## config.mk

```make
export PLATFORM = ihp-sg13g2
export DESIGN_NAME = user_sdram_bridge_flat
export DESIGN_NICKNAME = d
export VERILOG_FILES = /design/src/rtl/user_sdram_pkg.sv /design/src/rtl/user_sdram_bridge_if.sv /design/src/rtl/bridge_rd_watchdog.sv /design/src/rtl/user_sdram_bridge.sv /design/src/flat_wrapper.sv
export SDC_FILE = /design/constraint.sdc
export NUM_CORES = 1
export LEC_CHECK = 0
export BUFFER_PORTS_ARGS = -buffer_cell sg13g2_buf_2
export CAP_MARGIN = 20
export CELL_PAD_IN_SITES_DETAIL_PLACEMENT = 1
export CELL_PAD_IN_SITES_GLOBAL_PLACEMENT = 2
export CORE_MARGIN = 20
export CORE_UTILIZATION = 35
export CTS_CLUSTER_DIAMETER = 200
export DETAILED_ROUTE_END_ITERATION = 10
export PLACE_DENSITY_LB_ADDON = 0.1
export SLEW_MARGIN = 20
export SYNTH_ARGS = -nofsm -noshare
export SYNTH_HDL_FRONTEND = slang
export SYNTH_HIERARCHICAL = 1
export SYNTH_SLANG_ARGS = --single-unit
```

## constraint.sdc

```tcl
create_clock -name osc_clk -period 2.07 [get_ports osc_clk]
set_input_delay 0.1035 -clock osc_clk [delete_from_list [all_inputs] [get_ports osc_clk]]
set_output_delay 0.1035 -clock osc_clk [all_outputs]
set_load 0.02 [all_outputs]
```

## src/rtl/user_sdram_pkg.sv

```systemverilog
// Shared types and constants for the user-to-SDRAM word bridge.
package user_sdram_pkg;

    localparam int unsigned PAGE_W          = 3;
    localparam int unsigned ROW_W           = 9;
    localparam int unsigned COL_W           = 10;
    localparam int unsigned ADDR_W          = PAGE_W + ROW_W + COL_W;
    localparam int unsigned DATA_W          = 16;
    localparam int unsigned TIMEOUT_DEFAULT = 255;

    localparam logic [DATA_W-1:0] ERR_DATA = 16'hDEAD;

    typedef enum logic [2:0] {
        StIdle,
        StWrReq,
        StWrRel,
        StRdReq,
        StRdWait
    } bridge_state_e;

    function automatic logic [ADDR_W-1:0] pack_addr(input logic [PAGE_W-1:0] page,
                                                    input logic [ROW_W-1:0]  row,
                                                    input logic [COL_W-1:0]  col);
        return {page, row, col};
    endfunction

endpackage

```

## src/rtl/user_sdram_bridge_if.sv

```systemverilog
// Signal bundle between the user TFT block, the bridge and the SDRAM controller port.
interface user_sdram_bridge_if;
    import user_sdram_pkg::*;

    logic [PAGE_W-1:0] page_set;
    logic [ROW_W-1:0]  row_add;
    logic [COL_W-1:0]  col_add;
    logic              FIFO_full;
    logic [DATA_W-1:0] FIFO_data;
    logic              FIFO_RD_req;
    logic              FIFO_WR_req;
    logic [DATA_W-1:0] sdram_rq_data;
    logic              SDARM_RRDY;
    logic              startup_inc;
    logic              sdr_req;
    logic              sdr_we;
    logic [ADDR_W-1:0] sdr_addr;
    logic [DATA_W-1:0] sdr_wdata;
    logic              sdr_ack;
    logic              sdr_rvalid;
    logic [DATA_W-1:0] sdr_rdata;
    logic              bridge_err;

    // Upstream user block plus SDRAM controller, seen from outside the bridge.
    modport master (
        output page_set, row_add, col_add, FIFO_full, FIFO_data, FIFO_WR_req,
        output sdr_ack, sdr_rvalid, sdr_rdata,
        input  FIFO_RD_req, sdram_rq_data, SDARM_RRDY, startup_inc,
        input  sdr_req, sdr_we, sdr_addr, sdr_wdata, bridge_err
    );

    modport slave (
        input  page_set, row_add, col_add, FIFO_full, FIFO_data, FIFO_WR_req,
        input  sdr_ack, sdr_rvalid, sdr_rdata,
        output FIFO_RD_req, sdram_rq_data, SDARM_RRDY, startup_inc,
        output sdr_req, sdr_we, sdr_addr, sdr_wdata, bridge_err
    );

endinterface

```

## src/rtl/bridge_rd_watchdog.sv

```systemverilog
// Counts cycles spent waiting for read data; flags expiry after TIMEOUT cycles.
module bridge_rd_watchdog #(
    parameter int unsigned TIMEOUT = 255
) (
    input  logic osc_clk,
    input  logic RST,
    input  logic run_i,
    output logic expired_o
);

    localparam int unsigned CntW = $clog2(TIMEOUT + 1);

    logic [CntW-1:0] cnt_q;

    // Cleared whenever idle so every wait starts from zero.
    always_ff @(posedge osc_clk or negedge RST) begin
        if (!RST) begin
            cnt_q <= '0;
        end else if (!run_i) begin
            cnt_q <= '0;
        end else if (!expired_o) begin
            cnt_q <= cnt_q + 1'b1;
        end
    end

    assign expired_o = run_i && (cnt_q == CntW'(TIMEOUT - 1));

endmodule

```

## src/rtl/user_sdram_bridge.sv

```systemverilog
// Turns user write-word / read requests into SDRAM controller word accesses.
// Optional read watchdog enabled by defining BRIDGE_TIMEOUT_EN.
module user_sdram_bridge
    import user_sdram_pkg::*;
#(
    parameter int unsigned TIMEOUT = TIMEOUT_DEFAULT
) (
    input logic               osc_clk,
    input logic               RST,
    user_sdram_bridge_if.slave bus
);

    bridge_state_e state_q, state_d;

    logic              cap_wr, cap_rd, wr_done, rd_done;
    logic              req, rd_ack, rd_wait, rd_timeout;
    logic [ADDR_W-1:0] addr_q;
    logic [DATA_W-1:0] wdata_q, rdata_q;
    logic              we_q, rrdy_q, inc_q;

    always_ff @(posedge osc_clk or negedge RST) begin
        if (!RST) begin
            state_q <= StIdle;
        end else begin
            state_q <= state_d;
        end
    end

    // rrdy_q blocks a stale FIFO_WR_req level from starting a second read.
    always_comb begin
        state_d = state_q;
        case (state_q)
            StIdle: begin
                if (bus.FIFO_full) begin
                    state_d = StWrReq;
                end else if (bus.FIFO_WR_req && !rrdy_q) begin
                    state_d = StRdReq;
                end
            end
            StWrReq:  if (bus.sdr_ack)                   state_d = StWrRel;
            StWrRel:  if (!bus.FIFO_full)                state_d = StIdle;
            StRdReq:  if (bus.sdr_ack)                   state_d = StRdWait;
            StRdWait: if (bus.sdr_rvalid || rd_timeout)  state_d = StIdle;
            default:                                     state_d = StIdle;
        endcase
    end

    always_comb begin
        cap_wr  = 1'b0;
        cap_rd  = 1'b0;
        wr_done = 1'b0;
        rd_done = 1'b0;
        req     = 1'b0;
        rd_ack  = 1'b0;
        rd_wait = 1'b0;
        case (state_q)
            StIdle: begin
                cap_wr = bus.FIFO_full;
                cap_rd = !bus.FIFO_full && bus.FIFO_WR_req && !rrdy_q;
            end
            StWrReq: begin
                req     = 1'b1;
                wr_done = bus.sdr_ack;
            end
            StWrRel: rd_ack = 1'b1;
            StRdReq: req = 1'b1;
            StRdWait: begin
                rd_wait = 1'b1;
                rd_done = bus.sdr_rvalid || rd_timeout;
            end
            default: ;
        endcase
    end

    // Address and write data stay frozen from capture until the access completes.
    always_ff @(posedge osc_clk or negedge RST) begin
        if (!RST) begin
            addr_q  <= '0;
            wdata_q <= '0;
            we_q    <= 1'b0;
            rdata_q <= '0;
            rrdy_q  <= 1'b0;
            inc_q   <= 1'b0;
        end else begin
            if (cap_wr || cap_rd) begin
                addr_q <= pack_addr(bus.page_set, bus.row_add, bus.col_add);
                we_q   <= cap_wr;
            end
            if (cap_wr) begin
                wdata_q <= bus.FIFO_data;
            end
            if (rd_done) begin
                rdata_q <= bus.sdr_rvalid ? bus.sdr_rdata : ERR_DATA;
            end
            rrdy_q <= rd_done;
            inc_q  <= wr_done || rd_done;
        end
    end

`ifdef BRIDGE_TIMEOUT_EN
    logic err_q;

    bridge_rd_watchdog #(
        .TIMEOUT (TIMEOUT)
    ) u_rd_watchdog (
        .osc_clk   (osc_clk),
        .RST       (RST),
        .run_i     (rd_wait),
        .expired_o (rd_timeout)
    );

    always_ff @(posedge osc_clk or negedge RST) begin
        if (!RST) begin
            err_q <= 1'b0;
        end else if (rd_done && !bus.sdr_rvalid) begin
            err_q <= 1'b1;
        end
    end

    assign bus.bridge_err = err_q;
`else
    logic unused_timeout;

    assign rd_timeout     = 1'b0;
    assign unused_timeout = ^{TIMEOUT, rd_wait};
    assign bus.bridge_err = 1'b0;
`endif

    assign bus.sdr_req       = req;
    assign bus.sdr_we        = we_q;
    assign bus.sdr_addr      = addr_q;
    assign bus.sdr_wdata     = wdata_q;
    assign bus.FIFO_RD_req   = rd_ack;
    assign bus.sdram_rq_data = rdata_q;
    assign bus.SDARM_RRDY    = rrdy_q;
    assign bus.startup_inc   = inc_q;

endmodule
```

## src/flat_wrapper.sv

```systemverilog
// flat-port wrapper written by rule: the top's interface ports become plain ports
module user_sdram_bridge_flat import user_sdram_pkg::*;
#(
    parameter int unsigned TIMEOUT = TIMEOUT_DEFAULT
)
  (osc_clk, RST, bus_page_set, bus_row_add, bus_col_add, bus_FIFO_full, bus_FIFO_data, bus_FIFO_WR_req, bus_sdr_ack, bus_sdr_rvalid, bus_sdr_rdata, bus_FIFO_RD_req, bus_sdram_rq_data, bus_SDARM_RRDY, bus_startup_inc, bus_sdr_req, bus_sdr_we, bus_sdr_addr, bus_sdr_wdata, bus_bridge_err);
  user_sdram_bridge_if bus_i ();
  input logic osc_clk;
  input logic RST;
  input wire logic [$bits(bus_i.page_set)-1:0] bus_page_set;
  input wire logic [$bits(bus_i.row_add)-1:0] bus_row_add;
  input wire logic [$bits(bus_i.col_add)-1:0] bus_col_add;
  input wire logic [$bits(bus_i.FIFO_full)-1:0] bus_FIFO_full;
  input wire logic [$bits(bus_i.FIFO_data)-1:0] bus_FIFO_data;
  input wire logic [$bits(bus_i.FIFO_WR_req)-1:0] bus_FIFO_WR_req;
  input wire logic [$bits(bus_i.sdr_ack)-1:0] bus_sdr_ack;
  input wire logic [$bits(bus_i.sdr_rvalid)-1:0] bus_sdr_rvalid;
  input wire logic [$bits(bus_i.sdr_rdata)-1:0] bus_sdr_rdata;
  output wire logic [$bits(bus_i.FIFO_RD_req)-1:0] bus_FIFO_RD_req;
  output wire logic [$bits(bus_i.sdram_rq_data)-1:0] bus_sdram_rq_data;
  output wire logic [$bits(bus_i.SDARM_RRDY)-1:0] bus_SDARM_RRDY;
  output wire logic [$bits(bus_i.startup_inc)-1:0] bus_startup_inc;
  output wire logic [$bits(bus_i.sdr_req)-1:0] bus_sdr_req;
  output wire logic [$bits(bus_i.sdr_we)-1:0] bus_sdr_we;
  output wire logic [$bits(bus_i.sdr_addr)-1:0] bus_sdr_addr;
  output wire logic [$bits(bus_i.sdr_wdata)-1:0] bus_sdr_wdata;
  output wire logic [$bits(bus_i.bridge_err)-1:0] bus_bridge_err;
  assign bus_i.page_set = bus_page_set;
  assign bus_i.row_add = bus_row_add;
  assign bus_i.col_add = bus_col_add;
  assign bus_i.FIFO_full = bus_FIFO_full;
  assign bus_i.FIFO_data = bus_FIFO_data;
  assign bus_i.FIFO_WR_req = bus_FIFO_WR_req;
  assign bus_i.sdr_ack = bus_sdr_ack;
  assign bus_i.sdr_rvalid = bus_sdr_rvalid;
  assign bus_i.sdr_rdata = bus_sdr_rdata;
  assign bus_FIFO_RD_req = bus_i.FIFO_RD_req;
  assign bus_sdram_rq_data = bus_i.sdram_rq_data;
  assign bus_SDARM_RRDY = bus_i.SDARM_RRDY;
  assign bus_startup_inc = bus_i.startup_inc;
  assign bus_sdr_req = bus_i.sdr_req;
  assign bus_sdr_we = bus_i.sdr_we;
  assign bus_sdr_addr = bus_i.sdr_addr;
  assign bus_sdr_wdata = bus_i.sdr_wdata;
  assign bus_bridge_err = bus_i.bridge_err;
  user_sdram_bridge #(.TIMEOUT(TIMEOUT)) u_core (.osc_clk(osc_clk), .RST(RST), .bus(bus_i));
endmodule
```

; ---- After elaboration in Yosys (flattened, before gate mapping)
; Index checks and enable logic that the tools add are counted.
; Widths: inputs -> output; s select.
[word_totals]
elab_cells = 40
register_bits = 60
[classes]
mux = 14
n_eq_ne = 9
n_reduce_logical = 10
[op_table]
columns = cell, count
row1 = $mux 3, 6
row2 = $mux 16, 1
row3 = $pmux 3 s5, 1
row4 = $ne 2x2->1 const B, 4
row5 = $eq 3x2->1 const B, 2
row6 = $mux 1, 6
row7 = $reduce_and 5->1, 1
row8 = $eq 3x1->1 const B, 1
row9 = $eq 3x3->1 const B, 1
row10 = $logic_and 1x1->1, 3
row11 = $logic_not 3->1, 1
row12 = $ne 3x2->1 const B, 1
row13 = $logic_not 1->1, 2
row14 = $logic_or 1x1->1, 2
row15 = $reduce_or 2->1, 1

; ---- Logic depth before layout (Yosys ltp)
[logic_depth]
ltp_word = 5
mapped_depth = 5
mapped_depth_nobuf = 3

; ---- Least setup slack after synthesis
; OpenSTA, ideal clock, no wires.
[synth_path]
path_kind = register to register
start = reg u_core.state_q[1]
end = reg u_core.addr_q[10], in the netlist u_core/bus.sdr_addr[10]
setup_ps = 122
n_path_buf = 1
path_stages_with_launch = 5
slack_ps = 1124
synth_period_minus_slack_ps = 946
arrival_time_ps = 824
path_cell_list = dfrbpq_1 -> or3_1 -> a21oi_2 -> buf_8 -> mux2_1
[synth_via]
elab_chain_cells = 3
elab_cells_between_ends = 4
classes_between = 2 x mux / 2 x reduce/logical
[synth_rtl]
columns = element, line_no
row1 = from (decl), user_sdram_bridge.sv:13  ; bridge_state_e state_q, state_d;
row2 = from (signal assigned), user_sdram_bridge.sv:23  ; state_q <= StIdle;
row3 = from (signal assigned), user_sdram_bridge.sv:25  ; state_q <= state_d;
row4 = $logic_not 3->1 *, user_sdram_bridge.sv:56  ; case (state_q)
row5 = $mux 1, user_sdram_bridge.sv:56
row6 = $logic_or 1x1->1 *, user_sdram_bridge.sv:85  ; if (cap_wr || cap_rd) begin
row7 = to (signal assigned), user_sdram_bridge.sv:86  ; addr_q <= pack_addr(bus.page_set, bus.row_add, bus.col_add);
row8 = to (decl), user_sdram_bridge.sv:17  ; logic [ADDR_W-1:0] addr_q;
; Mark *: on every way between the ends. The rest lies on a longest branch, timed or not.
; A chain may end at the register's enable or synchronous reset.

; ---- Worst setup path after layout
[layout_path]
start = reg u_core.state_q[1]
end = reg u_core.addr_q[20], in the netlist u_core/bus.sdr_addr[20]
; Same word-level chain as after synthesis.

==> impl_metrics.json <==
{
  "outcome": "complete, but fails checks",
  "violations": "max-fanout violations",
  "power_frac_clock_pct": 18.4,
  "numCtsBuffers": 17,
  "initial_utilization_pct": 36.98,
  "final_area_um2": 6746,
  "path_cells": "or3_1 -> a21oi_2 -> buf_2 -> buf_1 -> mux2_1",
  "crit_type": "flip-flop to flip-flop",
  "grt_start_max_net_pins": 17,
  "sw_frac_of_total_pct": 24.85,
  "place.gp.congestion": 0.5506,
  "critPathMaxFanout": 8,
  "syn2layout_area_growth_pct": 55.43,
  "wl_metal4_um": 65,
  "setup_viol": 0,
  "routed-via-count": 1819,
  "ys_types": 23,
  "clock_latency_ns": 0.32,
  "layout_commonest_cell": "buf_2",
  "ys_seq_area_share_pct": 67.73,
  "die_h_um": 151.4,
  "antenna_found_initial": 0,
  "grt.overflow.total": 0,
  "critPathBufInv": 2,
  "post_drt_wl_per_cell_um": 29.12,
  "final_cell_mix": "buf_2, dfrbpq_1, dlygate4sd3_1",
  "route.metal3.wl_um": 4524,
  "p_leak_uw": 0.3474,
  "n_antenna_cell": 0,
  "netlist_area_um2": 4340,
  "drt_first_pass_iters": 4,
  "powerDensity_nw_per_um2": 732.9,
  "maxSlewHeadroom_pct": 90.39,
  "die_w_um": 151.4,
  "grt_pass1_vias": 2136,
  "p_int_uw": 3715,
  "cts_sinks": 60,
  "dp_hpwl_um": 7740,
  "cts_setup_buffers": 0,
  "cp_slowest_stage_delay_ns": 0.23,
  "io_pins": 120,
  "drc": 0,
  "skew_ns": 0.002323,
  "crit_family": "buffers and inverters",
  "io_buffers": 118,
  "yosys_warnings": 4,
  "synth_nets": 212,
  "cts_tree": "built",
  "vdd.ir_drop.worst_mv": 8.619,
  "cts_max_level": 4,
  "fin_crit_sh_pct": 60.90,
  "routed_via_density": 5.067,
  "ant_nets": 0,
  "hold_viol": 0,
  "rsz0062_at_grt": "no",
  "tap_cells": 0,
  "clk_path_buf_depth": 2,
  "combPwrFrac_pct": 30.6,
  "tightest_slew_ns": 0.2410,
  "track_usage_pct": 6.419,
  "crit_required_ns": 2.28,
  "p_sw_uw": 1229,
  "fp-row-count": 28,
  "critPathCaptureType": "flip-flop",
  "ctsRootBufferMaster": "buf_4",
  "clk_pin_slew_ns": 0.03,
  "grt_pass1_wl_um": 15860,
  "die_area_um2": 22910,
  "drt-metal2-wl_um": 5864,
  "placed_cell_area_um2": 5385,
  "seq_power_share_pct": 51.0,
  "cp_data_arrival_time_ns": 1.47,
  "coreArea_um2": 11740,
  "drv_fanout": 1,
  "totalWireLength_um": 10450,
  "maxCapViolCount": 0,
  "period_minus_slack_ns": 1.261,
  "fin_setup_tns_ns": 0,
  "synth_cells": 152,
  "startpoint_type": "flip-flop",
  "finalMaxSlewViolations": 0,
  "drive_above_1_share_pct": 39.55,
  "synth.avg_cell_area_um2": 28.55,
  "hold_class": "input pin to flip-flop",
  "synth-seq-cells": 60,
  "fmax_ghz": 0.7933,
  "drtIter0Drc": 41,
  "cpMaxStageDelayCell": "dfrbpq_1",
  "nets": 417
}
## timing repair
| action | CTS | global route |
|---|---|---|
| hold buffers | 58 | 0 |
| gates resized for setup | 0 | 0 |
| hold endpoints to repair | 57 | 0 |
## cell type report
type	count	area [um^2]
clock buffers	17	391.9
clock inverters	4	21.77
fillers	688	4990
inverters	7	38.10
multi-input cells	77	1203
flip-flops and latches	60	2939
tie cells	1	7.258
repair buffers	193	2145
## synthesized netlist by cell type
master    count  area, um^2
tielo         1       7.258
mux2_2        4       79.83
inv_1         7       38.10
nand2_1       2       14.52
nand4_1       1       10.89
a21oi_2       1       14.52
nor3_1        1       9.072
o21ai_1       4       36.29
buf_16        1       45.36
nor2b_1       1       9.072
nor2_1        3       21.77
dfrbpq_1     60        2939
mux2_1       50       907.2
buf_8         3       70.76
or2_1         2       18.14
a21oi_1       2       18.14
buf_1         1       7.258
nand2b_1      2       18.14
and2_1        1       9.072
nand3_1       1       9.072
buf_4         2       29.03
xor2_1        1       14.52
or3_1         1       12.70
## registers in the layout, summed over array words and instances (netlist names)
name                      count
u_core/bus.SDARM_RRDY         1
u_core/bus.sdr_wdata         16
u_core/bus.startup_inc        1
u_core/state_q                3
u_core/bus.sdram_rq_data     16
u_core/bus.sdr_addr          22
u_core/bus.sdr_we             1
## kinds of logic (layout without fill, tap and decap cells)
logic type | Yosys count | count (layout) | synth area share [%]
other | 1 | 1 | 0.1672
AND/OR/NAND/NOR | 15 | 15 | 3.052
XOR/XNOR | 1 | 1 | 0.3344
AO/OA/AOI/OAI | 7 | 7 | 1.589
buffers and inverters | 14 | 221 | 4.390
flip-flops | 60 | 60 | 67.73
multiplexers | 54 | 54 | 22.74
## power groups by stage
stage,clock (uW),combinational (uW),sequential (uW)
2_1_floorplan,0,629,2810
3_3_place_gp,0,1440,2530
6_report,910,1510,2520
3_5_place_dp,0,1460,2540
4_1_cts,933,1540,2530
5_1_grt,977,1630,2570
## metal layers
layer   part of all wire [%]  vias up  track usage [%]
Metal3                    43        9            10.18
Metal2                    56      825            16.21
Metal5                     0        -                0
Metal1                     -      985                -
Metal4                  0.62        0                0
## worst register-to-register path: stages, from the launching register on
cell and delay (ns):
dfrbpq_1 0.23, or3_1 0.18, a21oi_2 0.19, buf_2 0.19
buf_1 0.17, mux2_1 0.19
## final timing paths
check | from | end | slack [ns] | cells after the start
max | u_core/state_q[1] | u_core/bus.sdr_addr[20] | 0.81 | 5
min | bus_FIFO_full | u_core/state_q[1] | 0.04 | 4
max reg2reg | u_core/state_q[1] | u_core/bus.sdr_addr[20] | 0.81 | 5
min reg2reg | u_core/bus.sdr_we | u_core/bus.sdr_we | 0.30 | 2
max in group asynchronous | RST | u_core/bus.sdr_addr[12] | 1.13 | 5
min in group asynchronous | RST | u_core/bus.sdram_rq_data[9] | 0.32 | 2
## through the flow
stage | total power [uW] | worst slack (ns) | cells | util [%] | hold WS (ns)
after global routing | 5176 | 0.7228 | 359 | 57.48 | 0.05255
after global placement | 3977 | 0.8363 | 280 | 45.89 | 0.2643
after detailed placement | 3995 | 0.7869 | 280 | 45.89 | 0.2643
after CTS | 4998 | 0.7794 | 359 | 57.48 | 0.02637
final | 4944 | 0.8094 | 359 | 57.48 | 0.04354
after floorplan | 3439 | 1.124 | 152 | - | 0.1846
No activity file was read; power rests on OpenSTA's default activity.
